<file path="src/rtl/ok_wb_cmd_engine.sv">
// ok_wb_cmd_engine: pops 16-bit command words from the FrontPanel/Wishbone
// bridge, executes register read/write packets on a 32-bit register bus and
// pushes read data (and optionally write acknowledgements) back to the bridge.
// Optional feature macro: OKWB_WRITE_ACK_EN (one ack word per write packet).
module ok_wb_cmd_engine #(
  parameter int ACK_TIMEOUT = 255
) (
  input  logic        clk_i,
  input  logic        rst_i,
  output logic        bus_stb_o,
  output logic        bus_we_o,
  output logic [7:0]  bus_adr_o,
  output logic [31:0] bus_dat_o,
  input  logic [31:0] bus_dat_i,
  output logic [7:0]  reg_adr_o,
  output logic [31:0] reg_dat_o,
  output logic        reg_stb_o,
  output logic        reg_we_o,
  input  logic [31:0] reg_dat_i,
  input  logic        reg_ack_i,
  output logic        busy_o,
  output logic        err_o
);

  typedef enum logic [3:0] {
    IDLE, FETCH_HDR, DECODE, FETCH_LO, FETCH_HI, REG_ACC, TX_HDR, TX_LO, TX_HI
  } state_t;

  localparam logic [15:0] TIMEOUT_LAST = 16'(ACK_TIMEOUT - 1);

  state_t      state;
  logic [1:0]  phase;
  logic [15:0] word_q;
  logic [15:0] lo_q;
  logic [15:0] hi_q;
  logic [15:0] resp_q;
  logic [5:0]  cnt_q;
  logic [15:0] timer_q;
  logic        is_wr_q;
`ifdef OKWB_WRITE_ACK_EN
  logic [13:0] hdr_q;
  logic        wr_to_q;
`endif

  logic unused_bus_hi;
  assign unused_bus_hi = &{1'b0, bus_dat_i[31:17]};

  assign bus_adr_o = 8'h00;
  assign bus_dat_o = {16'h0000, resp_q};
  assign busy_o    = (state != IDLE);

  // Packet sequencer: fetch phases are 0 = wait for data, 1 = pop, 2 = capture;
  // register access phases are 0 = raise strobe, 1 = wait for ack or timeout.
  always_ff @(posedge clk_i) begin
    if (rst_i) begin
      state     <= IDLE;
      phase     <= 2'd0;
      bus_stb_o <= 1'b0;
      bus_we_o  <= 1'b0;
      reg_stb_o <= 1'b0;
      reg_we_o  <= 1'b0;
      reg_adr_o <= 8'h00;
      reg_dat_o <= 32'h0;
      err_o     <= 1'b0;
      word_q    <= 16'h0;
      lo_q      <= 16'h0;
      hi_q      <= 16'h0;
      resp_q    <= 16'h0;
      cnt_q     <= 6'd0;
      timer_q   <= 16'h0;
      is_wr_q   <= 1'b0;
`ifdef OKWB_WRITE_ACK_EN
      hdr_q     <= 14'h0;
      wr_to_q   <= 1'b0;
`endif
    end else begin
      case (state)
        IDLE: begin
          bus_stb_o <= 1'b0;
          phase     <= 2'd0;
          if (bus_dat_i[16]) state <= FETCH_HDR;
        end

        FETCH_HDR, FETCH_LO, FETCH_HI: begin
          case (phase)
            2'd0: begin
              if (bus_dat_i[16]) begin
                bus_stb_o <= 1'b1;
                bus_we_o  <= 1'b0;
                phase     <= 2'd1;
              end
            end
            2'd1: begin
              bus_stb_o <= 1'b0;
              word_q    <= bus_dat_i[15:0];
              phase     <= 2'd2;
            end
            default: begin
              phase <= 2'd0;
              if (state == FETCH_HDR) begin
                state <= DECODE;
              end else if (state == FETCH_LO) begin
                lo_q  <= word_q;
                state <= FETCH_HI;
              end else begin
                state <= REG_ACC;
              end
            end
          endcase
        end

        DECODE: begin
          cnt_q     <= word_q[13:8];
          reg_adr_o <= word_q[7:0];
          phase     <= 2'd0;
          case (word_q[15:14])
            2'b01: begin
              is_wr_q <= 1'b1;
              state   <= FETCH_LO;
`ifdef OKWB_WRITE_ACK_EN
              hdr_q   <= word_q[13:0];
              wr_to_q <= 1'b0;
`endif
            end
            2'b10: begin
              is_wr_q   <= 1'b0;
              resp_q    <= word_q;
              bus_stb_o <= 1'b1;
              bus_we_o  <= 1'b1;
              state     <= TX_HDR;
            end
            default: begin
              err_o <= 1'b1;
              state <= IDLE;
            end
          endcase
        end

        TX_HDR: begin
          bus_stb_o <= 1'b0;
          phase     <= 2'd0;
          state     <= REG_ACC;
        end

        REG_ACC: begin
          if (phase == 2'd0) begin
            reg_stb_o <= 1'b1;
            reg_we_o  <= is_wr_q;
            if (is_wr_q) reg_dat_o <= {word_q, lo_q};
            timer_q   <= 16'h0;
            phase     <= 2'd1;
          end else if (reg_ack_i || (timer_q == TIMEOUT_LAST)) begin
            reg_stb_o <= 1'b0;
            phase     <= 2'd0;
            if (!reg_ack_i) err_o <= 1'b1;
            if (is_wr_q) begin
              reg_adr_o <= reg_adr_o + 8'd1;
`ifdef OKWB_WRITE_ACK_EN
              if (!reg_ack_i) wr_to_q <= 1'b1;
`endif
              if (cnt_q == 6'd0) begin
                state <= IDLE;
`ifdef OKWB_WRITE_ACK_EN
                resp_q    <= {(wr_to_q || !reg_ack_i) ? 2'b00 : 2'b11, hdr_q};
                bus_stb_o <= 1'b1;
                bus_we_o  <= 1'b1;
`endif
              end else begin
                cnt_q <= cnt_q - 6'd1;
                state <= FETCH_LO;
              end
            end else begin
              resp_q    <= reg_ack_i ? reg_dat_i[15:0] : 16'hBEEF;
              hi_q      <= reg_ack_i ? reg_dat_i[31:16] : 16'hDEAD;
              bus_stb_o <= 1'b1;
              bus_we_o  <= 1'b1;
              state     <= TX_LO;
            end
          end else begin
            timer_q <= timer_q + 16'd1;
          end
        end

        TX_LO: begin
          resp_q <= hi_q;
          state  <= TX_HI;
        end

        TX_HI: begin
          bus_stb_o <= 1'b0;
          reg_adr_o <= reg_adr_o + 8'd1;
          phase     <= 2'd0;
          if (cnt_q == 6'd0) begin
            state <= IDLE;
          end else begin
            cnt_q <= cnt_q - 6'd1;
            state <= REG_ACC;
          end
        end

        default: state <= IDLE;
      endcase
    end
  end

endmodule

</file>
<file path="config.mk">
export PLATFORM = asap7
export DESIGN_NAME = ok_wb_cmd_engine
export DESIGN_NICKNAME = d
export VERILOG_FILES = /design/src/rtl/ok_wb_cmd_engine.sv
export SDC_FILE = /design/constraint.sdc
export NUM_CORES = 1
export LEC_CHECK = 0
export ABC_AREA = 1
export BUFFER_PORTS_ARGS = -buffer_cell BUFx2_ASAP7_75t_R
export CAP_MARGIN = 0
export CORE_ASPECT_RATIO = 0.7
export CORE_MARGIN = 1.5
export CORE_UTILIZATION = 52
export CORNER = TC
export CTS_CLUSTER_SIZE = 28
export DETAILED_ROUTE_END_ITERATION = 6
export PLACE_DENSITY = 0.76
export SLEW_MARGIN = 10
export SYNTH_ARGS = -nofsm -noshare
export SYNTH_HDL_FRONTEND = slang
export SYNTH_SLANG_ARGS = --single-unit
export TNS_END_PERCENT = 30
</file>
<file path="constraint.sdc">
# times in ps, capacitances in fF
create_clock -name clk_i -period 330 [get_ports clk_i]
set_clock_uncertainty 15 [all_clocks]
set_input_delay 16.5 -clock clk_i [delete_from_list [all_inputs] [get_ports clk_i]]
set_output_delay 16.5 -clock clk_i [all_outputs]
set_load 10 [all_outputs]
</file>
==> results by group, run 1 <==
Outcome
  • Status: complete, no violations

Worst hold path
  • Hold crit path type: in -> reg
  • Worst hold path depth: 6
  • HP Start: reg_dat_i[9]
  • Hold EP: resp_q[9]

Synthesis
  • Cell variety after synth: 28
  • Warning count from the yosys run: 1
  • Post-Syn Area: approximately 110 sq um
  • Yosys top cell area share: 36.4%
  • Post-synthesis register bit count: about 140
  • Part of the Yosys area used for sequential elements: 36.4%
  • Top cells by area, synth: DFFHQNx1 (36%), NAND2x1 (9.2%), NOR2x1 (6.4%)
  • Cells after synthesis: roughly 950
  • Avg Cell Area, Syn: about 0.12 sq um
  • Cell type with the highest aggregate area in the netlist: DFFHQNx1

Worst setup path
  • Data arrival, critical path: 292 ps
  • FF-to-FF path depth: 10
  • Reg2Reg Setup Slack: approximately 7.5 ps
  • RR Endpoint: cnt_q[4]
  • Critical Path Fanout Max: 4
  • Crit Path Class: reg -> out
  • Crit path launch: state[3]
  • R2R Path Start: state[0]
  • Critical Path Start Type: register
  • Critical Path End Type: output pin
  • CP required: about 300 ps

Global route
  • First-pass GRT wire length: between 4000 and 5000 um
  • Congestion Overflow GR: 0
  • Total GRT Usage: 10.1%
  • Largest net degree at the start of global routing: 66
  • Vias in the first global route: roughly 8200

Die
  • Die ar.: 311 sq um
  • Area of the core: ~210 sq um
  • Die H: between 15 and 20 um
  • Die W: a little over 20 um
  • Initial Util: approximately 54%
  • IO Count: between 150 and 200
  • # rows: 44

Route
  • Post-route ant nets: 0
  • DR vias/cell: around 6.7
  • DRC: 0
  • DRT Wirelength: ~2600 um
  • Vias: 8789
  • Wire length per cell: slightly below 2 um
  • DR pass1 iterations: 4
  • Drt initial violations: 260

Clocking
  • Latest clock arrival within the worst-skew pair: roughly 86 ps
  • CTS tree: done
  • CTS Buffer Depth: 2
  • # clock sinks: roughly 140
  • Root Driver: BUFx4
  • H-tree Lvls: 4
  • CTS Buf Count: 17
  • Clock slew at reported path FFs: roughly 17 ps

Cells and area
  • Fillers: a little over 1000
  • Final core occ: between 60 and 70%
  • Fin nets: ~1300
  • ANT cells: 0
  • Share of layout cells above drive strength 1: around 41%
  • Most common cell after layout, fill and taps aside: BUFx2
  • Area delta synth->final: 25.4%
  • Commonest non-fill, non-tap cells in the layout: BUFx2 (246), INVx1 (151), DFFHQNx1 (137), NAND2x1 (115), NOR2x1 (81)

STA
  • RSZ-0062 raised after global routing: true
  • Fmax: 3.09 GHz
  • Worst-Margin Slew: between 150 and 200 ps
  • Post-route minimum period: 323 ps
  • Slew margin rel.: a little over two fifths
  • Finish-stage setup viols: 0
  • Fin crit share: between 90% and 100%
  • Worst hold slack: ~1.5 ps
  • Final slew viol count: 0
  • Final hold violation count: 0

Power
  • Leak pwr: about 150 nW
  • VDD IR max: around 5.0 mV
  • P per Cell Area: around 11000 mW/mm^2

Placed design
  • Final HPWL DP: approximately 1900 um
  • # port buffers: around 110
  • RePlAce Congestion: approximately 0.58

Run
  • Max-cap violation count: 0
-- sequential cells by signal, indices dropped and copies added, names as in the netlist --
| name | flops |
|---|---|
| phase | 2 |
| cnt_q | 6 |
| reg_we_o | 1 |
| state | 4 |
| err_o | 1 |
| timer_q | 16 |
| bus_we_o | 1 |
| reg_adr_o | 8 |
| resp_q | 16 |
| lo_q | 16 |
| is_wr_q | 1 |
| reg_stb_o | 1 |
| hi_q | 16 |
| bus_stb_o | 1 |
| word_q | 16 |
| reg_dat_o | 32 |
-- timing repair --
action / in CTS / in global routing
pin swaps: 0 / 2
setup buffers: 0 / 6
endpoints found under the hold margin: 56 / 0
resized for setup: 3 / 9
endpoints found under the setup margin: 9 / 33
hold buffers: 134 / 0
-- area by class of cell --
type | instances | area [sq um] | share of cell area (%)
clock buffer | 24 | 5.55 | 4.00
clock inverter | 7 | 0.729 | 0.526
inverter | 161 | 7.20 | 5.19
multi-input combinational | 576 | 57.5 | 41.5
sequential | 138 | 40.3 | 29.0
tap | 88 | 2.57 | 1.85
tie | 24 | 1.05 | 0.757
timing repair buffer | 302 | 23.9 | 17.2
-- per-layer routing --
metal  GRT usage [%]  vias to the layer above  wire [um]
M1                 -                     3538          -
M2              24.4                     4591        980
M3              18.5                      553       1150
M4              3.27                      107        318
M5              3.41                        0        119
M6                 0                        0          0
M7                 0                        -          0
-- cell usage after synthesis, drive strengths merged --
master	instances
INV	161
DFFHQN	138
NAND2	119
NOR2	85
BUF	75
OA21	69
AOI21	58
OA211	48
AO21	43
OAI21	41
AND3	32
OR3	30
AND2	25
NAND3	7
XOR2	4
AOI22	3
OA22	3
OR2	3
OR4	3
AND4	2
TIELO	1
XNOR2	1
-- metrics by stage --
| stage | std cells | area [sq um] | TNS (ps) | setup WS [ps] | power (mW) |
|---|---|---|---|---|---|
| 6_report | 1320 | 139 | 0 | 6.70 | 1.56 |
| 5_1_grt | 1320 | 139 | -11.1 | -2.21 | 1.59 |
| 4_1_cts | 1314 | 138 | -0.168 | -0.168 | 1.55 |
| 3_5_place_dp | 1149 | 122 | 0 | 4.00 | 0.943 |
| 3_3_place_gp | 1149 | 122 | 0 | 8.09 | 0.942 |
| 2_1_floorplan | 974 | 112 | 0 | 1.29 | 0.886 |
-- kinds of logic after synthesis --
kind of cell              after synthesis  share of synthesized area [%]
AOI/OAI and AO/OA                     265                           26.1
xor gates and xnor gates                5                          0.725
buffers and inverters                 236                           11.6
DFF                                   138                           36.4
other                                   1                         0.0396
and+or+nand+nor                       306                           25.2
-- how the worst max path moves through the flow --
stage / to / slack, ps / depth (start not counted)
after floorplan: resp_q[14] / 1 / 9
after global placement: reg_adr_o[3] / 8 / 10
after detailed placement: reg_adr_o[6] / 4 / 10
after CTS: cnt_q[5] / -0.2 / 9
after global routing: cnt_q[4] / -2 / 10
final: busy_o / 7 / 6
-- worst max-delay path, cell delays in order (launching register included) --
cell	delay (ps)
DFFHQNx1	59
BUFx3	29
AND2x2	24
BUFx3	23
AND2x2	29
INVx1	13
BUFx3	31
-- report_power, final --
part | total (mW) | switching [mW] | internal, mW | leakage, nW
combinational | 0.401 | 0.245 | 0.156 | 107
sequential | 0.567 | 0.0233 | 0.544 | 30.3
clock | 0.587 | 0.218 | 0.369 | 9.40
No activity file was read; power rests on OpenSTA's default activity.
==> inputs of run 2 (changes only) <==
- clock period: 330 -> 290 ps (I/O delays scaled with it)
==> run 2 against run 1 <==
Effect of this change:
- the flow now finishes with violations (setup timing)
- first-iteration DRC count is 21% lower
- combinational power increased by 27%
- setup slack got worse by 33 ps
- global-route usage grew 0.38 points
- routed wire length rose by 2.4%
- via count up 3.6%
- final cell count increased by 4.7%
- count of clock-buffer cells in the layout up 2
- largest power group unchanged
- highest routed layer unchanged
==> results by group, run 2 (synthesized netlist as in run 1, its figures left out) <==
Outcome
  • Status: complete, but fails checks
  • Failing checks: setup timing

Clocking
  • CTS Buf Count: 17
  • Latest clock arrival within the worst-skew pair: between 80 and 90 ps
  • # clock sinks: around 140
  • Clock slew at reported path FFs: 17 ps
  • CTS tree: done
  • CTS Buffer Depth: 2
  • Root Driver: BUFx4
  • H-tree Lvls: 4

Die
  • Area of the core: just over 200 sq um
  • # rows: 44
  • Die ar.: about 310 sq um
  • Die W: 20.4 um
  • IO Count: 153
  • Initial Util: a little over half
  • Die H: ~15 um

Global route
  • Total GRT Usage: about a tenth
  • Largest net degree at the start of global routing: 58
  • First-pass GRT wire length: 4190 um
  • Vias in the first global route: around 8600
  • Congestion Overflow GR: 0

Cells and area
  • Share of layout cells above drive strength 1: about 44%
  • Area delta synth->final: 31.9%
  • Fillers: roughly 1000
  • Commonest non-fill, non-tap cells in the layout: BUFx2 (258), INVx1 (150), DFFHQNx1 (137), NAND2x1 (111), NOR2x1 (80)
  • Register area: around 40 sq um
  • Max reg flops: 32
  • ANT cells: 0
  • Most common cell after layout, fill and taps aside: BUFx2
  • Fin cells: between 1000 and 1500
  • Fin nets: around 1300
  • Design Area, Final: 146 sq um
  • Biggest register: reg_dat_o
  • Final core occ: a little over two thirds
  • Multi-input logic area: 58.0 sq um

Worst setup path
  • Reg2Reg Setup Slack: -27 ps
  • Data arrival, critical path: 379 ps
  • FF-to-FF path depth: 8
  • Crit Path Class: reg -> reg
  • RR Endpoint: reg_dat_o[26]
  • CP required: 353 ps
  • Critical Path End Type: register
  • R2R Path Start: state[0]
  • Critical Path Start Type: register
  • Critical Path Fanout Max: 36

Placed design
  • Worst slack at placement: -24.3 ps
  • # port buffers: roughly 110
  • Dpl cell area: between 100 and 150 sq um
  • Cells after DPL: 1192
  • RePlAce Congestion: 0.579
  • Final HPWL DP: around 1800 um

Route
  • Post-route ant nets: 0
  • Wire length per cell: roughly 1.9 um
  • DR vias/cell: approximately 6.6
  • DRC: 0
  • DR pass1 iterations: 6
  • Drt initial violations: approximately 200
  • DRT Wirelength: roughly 2600 um
  • Vias: between 9000 and 10000

STA
  • RSZ-0062 raised after global routing: true
  • Fin crit share: 109%
  • Fmax: around 3.2 GHz
  • Finish-stage setup viols: just under 90
  • Worst-Margin Slew: about 130 ps
  • Final hold violation count: 0
  • Worst hold slack: ~1.8 ps
  • Setup tns final: -1152 ps
  • Final slew viol count: 0
  • Worst setup margin: -26.8 ps
  • Slew margin rel.: between 60% and 70%
  • Post-route minimum period: between 300 and 400 ps

Power
  • Leak pwr: roughly 160 nW
  • P per Cell Area: ~13000 mW/mm^2
  • Final total power: about 1.8 mW
  • VDD IR max: ~5.3 mV

Worst hold path
  • HP Start: reg_dat_i[31]
  • Hold crit path type: in -> reg
  • Hold EP: hi_q[15]
  • Worst hold path depth: 7

Run
  • Max-cap violation count: 0
## run 2: cell count changes in the layout (fill, tap and decap cells not counted), moves of 2 or more
cell / change
BUFx3: +35
BUFx6f: +16
BUFx2: +12
NAND2x1: -4
NAND2x2: +4
BUFx10: +3
BUFx4f: -2
CKINVDCx5p33: +2
## run 2: area by class of cell
type	instances	area share, %
Tie cell	24	0.720
Inverter	161	4.99
Clock buffer	26	3.97
Tap cell	88	1.76
Multi-Input combinational cell	576	39.8
Clock inverter	6	0.720
Timing Repair Buffer	363	20.5
Sequential cell	138	27.6
## run 2: worst max-delay path, cell delays in order (launching register included)
cell      delay [ps]
DFFHQNx2          74
NOR2x2            21
NAND2x2           28
NOR2x2            22
BUFx3             23
NAND2x1           23
BUFx10            41
NAND2x1           12
OA211x2           37
## run 2: how the worst max path moves through the flow
stage                          endpoint  startpoint  slack [ps]  depth (start not counted)
after global placement         cnt_q[5]    state[0]         -20                          9
after floorplan                state[2]    state[3]         -33                          9
after global routing           cnt_q[4]    state[0]         -32                          9
after detailed placement       cnt_q[5]    state[0]         -24                          9
final                     reg_dat_o[26]    state[0]         -27                          8
after CTS                      cnt_q[3]    state[0]         -22                         10
## run 2: report_power, final
part | leakage (nW) | internal (mW) | switching (mW)
Combinational | 120 | 0.216 | 0.291
Sequential | 30.3 | 0.619 | 0.0285
Clock | 9.58 | 0.433 | 0.250
Total | 160 | 1.27 | 0.570
## run 2: repair_timing
action                                  in CTS  in global routing
pin swaps                                   13                  7
hold endpoints to repair                    81                  0
setup buffers                               11                  3
endpoints found under the setup margin     104                127
resized for setup                           10                 15
hold buffers                               144                  0
## run 2: metal layers
layer  global-route usage, %  vias to the layer above  wire length, um
M1                         -                     3660                -
M2                      25.1                     4776             1040
M3                      19.8                      562             1200
M4                      3.31                      105              305
M5                      3.11                        0               90
M6                         0                        0                0
M7                         0                        -                0
==> inputs of run 3 (changes only) <==
- ABC_AREA: 1 -> default
- CORE_UTILIZATION: 52 -> 51
- PLACE_DENSITY: 0.76 -> 0.75
==> run 3 against run 2 <==
Effect of this change:
- combinational power increased by 65%
- sequential power up 7.3%
- the run still ends with setup timing unresolved
- largest power group is now combinational logic
- final area is 3.8% lower
- sequential share of layout area rose by 1.1 points
- sequential cell count did not move
- worst hold slack better by 0.22 ps
- utilization is 1.1 points higher
==> results by group, run 3 <==
Worst setup path
  • Crit Path Class: reg -> reg
  • Critical Path Fanout Max: 8
  • Crit path launch: state[2]
  • Critical Path End Type: register
  • Data arrival, critical path: approximately 370 ps
  • R2R Path Start: state[2]
  • Critical Path Start Type: register
  • CP required: between 300 and 400 ps

STA
  • Final slew viol count: 0
  • Fmax: 3.11 GHz
  • Worst hold slack: slightly above 2 ps
  • Final hold violation count: 0
  • Fin crit share: 111%
  • Worst setup margin: -32.0 ps
  • Post-route minimum period: 322 ps
  • Slew margin rel.: 55.5%
  • Worst-Margin Slew: roughly 140 ps
  • Finish-stage setup viols: 82
  • RSZ-0062 raised after global routing: true

Synthesis
  • Cells after synthesis: between 800 and 900
  • FFs w/ async S/R, synth: 0%
  • Post-Syn Area: slightly above 100 sq um
  • Warning count from the yosys run: 1
  • Post-synthesis register bit count: 138
  • Cell variety after synth: 37
  • Avg Cell Area, Syn: around 0.13 sq um
  • Cell type with the highest aggregate area in the netlist: DFFHQNx1
  • Post-synth top flop: DFFHQNx1
  • Part of the Yosys area used for sequential elements: roughly two fifths
  • Top-count cell post-synth: DFFHQNx1
  • Top cells by area, synth: DFFHQNx1 (40%), OA211x2 (10%), NAND2x1 (5.8%)
  • Most instantiated cells after synthesis: DFFHQNx1 (138), INVx1 (124), OA211x2 (88)
  • Yosys top cell area share: 39.6%

Power
  • Power share of the clock group: 29.2%
  • Flop pwr share: 32.1%
  • Combinational power share: about two fifths
  • Psw: about 730 uW
  • Switching share of power: approximately 34%
  • Power Internal: 1.43 mW
  • Final total power: 2.16 mW
  • P per Cell Area: 15400 mW/mm^2
  • Leak pwr: 151 nW
  • VDD IR max: 6.48 mV

Die
  • Die ar.: a little under 300 sq um
  • Area of the core: roughly 200 sq um
  • Die W: between 15 and 20 um
  • # rows: 43
  • IO Count: 153
  • Die H: 14.8 um
  • Initial Util: a little over half

Cells and area
  • Commonest non-fill, non-tap cells in the layout: BUFx2 (266), DFFHQNx1 (138), INVx1 (118), BUFx3 (93), OA211x2 (88)
  • Area delta synth->final: 37.9%
  • Fin cells: around 1300
  • Fillers: 863
  • Max reg flops: 32
  • Multi-input logic area: 51.5 sq um
  • Register area: 40.2 sq um
  • Share of layout cells above drive strength 1: about half
  • Biggest register: reg_dat_o
  • ANT cells: 0
  • Most common cell after layout, fill and taps aside: BUFx2
  • Fin nets: ~1200

Global route
  • First-pass GRT wire length: approximately 4300 um
  • Gr busiest metal: M2
  • Largest net degree at the start of global routing: 33
  • Congestion Overflow GR: 0
  • M2 usage: approximately 26%
  • Vias in the first global route: 8430
  • Grt M3 use: around 23%
  • GR Util M4: around 4.5%
  • Total GRT Usage: between 10% and 20%

Placed design
  • Worst slack at placement: -29.8 ps
  • RePlAce Congestion: about 0.57
  • Cells after DPL: 1047
  • Final HPWL DP: roughly 1800 um
  • # port buffers: about 110

Worst hold path
  • Hold crit path type: in -> reg
  • HP Start: reg_ack_i

Clocking
  • CTS Buf Count: 17
  • Latest clock arrival within the worst-skew pair: around 85 ps
  • CTS tree: done
  • Root Driver: BUFx4
  • Clock slew at reported path FFs: between 15 and 20 ps
  • # clock sinks: ~140
  • H-tree Lvls: 4
  • CTS Buffer Depth: 2

Route
  • DR pass1 iterations: 6
  • DR vias/cell: approximately 7.3
  • Vias: ~9000
  • Drt initial violations: 259
  • Post-route ant nets: 0
  • DRC: 0
  • DRT Wirelength: ~2800 um
  • Wire length per cell: approximately 2.3 um

Outcome
  • Status: complete, but fails checks
  • Failing checks: setup timing

Run
  • Max-cap violation count: 0
==> run 3: cell types whose count changed in the layout (fill, tap and decap cells not counted), moves of 25 or more <==
| cell | delta |
|---|---|
| AOI21x1 | -38 |
| AOI211x1 | +25 |
| OA21x2 | -53 |
| OA211x2 | +40 |
| INVx1 | -32 |
| NOR2x1 | -66 |
| NAND2x1 | -50 |
==> run 3: power by group through the flow <==
stage	registers (mW)	logic (mW)	clock network, mW
6_report	0.694	0.837	0.631
5_1_grt	0.695	0.861	0.648
4_1_cts	0.693	0.763	0.630
3_5_place_dp	0.714	0.674	0
3_3_place_gp	0.715	0.670	0
2_1_floorplan	0.711	0.503	0
==> run 3: cell families after synthesis <==
family,synth area share (%)
other cells,0.0430
xor+xnor,0.473
buf+inv,11.4
flops,39.6
simple gates,18.8
compound gates,29.7
==> run 3: final cells by class <==
cell class              count  share of cell area (%)
tie cells                  24                   0.748
repair buffers            397                    23.8
flip-flops and latches    138                    28.7
multi-input cells         462                    36.7
clock inverters             8                   0.707
inverters                 125                    4.00
well taps                  86                    1.79
clock buffers              24                    3.63
==> run 3: final timing paths <==
| check | to | slack, ps | cells after the start |
|---|---|---|---|
| worst min-delay path | hi_q[1] | 2 | 5 |
| worst max register to register | resp_q[7] | -32 | 8 |
| worst min register to register | hi_q[0] | 43 | 1 |
| worst max-delay path | resp_q[7] | -32 | 8 |
==> run 3: critical path: stages (launching register included) <==
cell and delay, ps:
DFFHQNx1 55, BUFx3 27, BUFx6f 20, BUFx6f 16
OR3x1 41, AND2x4 31, OR3x2 48, BUFx6f 29
AOI211x1 17
==> run 3: per-layer routing <==
metal	part of all wire, %	wire [um]	up-vias
M1	-	-	3479
M2	37	1040	4858
M3	47	1340	731
M4	13	371	105
M5	3.3	94	0
M6	0	0	0
M7	0	0	-
==> run 3: through the flow <==
stage	setup TNS (ps)	utilization (%)	cell area (sq um)
final	-1110	71.7	140
after global routing	-1662	71.7	140
after CTS	-729	70.4	138
after detailed placement	-1798	59.8	117
after global placement	-1640	59.8	117
after floorplan	-2312	-	103
==> run 3: timing repair <==
action                                  in CTS  in global routing
gates resized for setup                     44                 28
hold buffers                               154                  0
gates cloned                                 3                  2
pin swaps                                   47                 42
endpoints found under the setup margin     124                116
endpoints found under the hold margin       72                  0
setup buffers                               15                 11
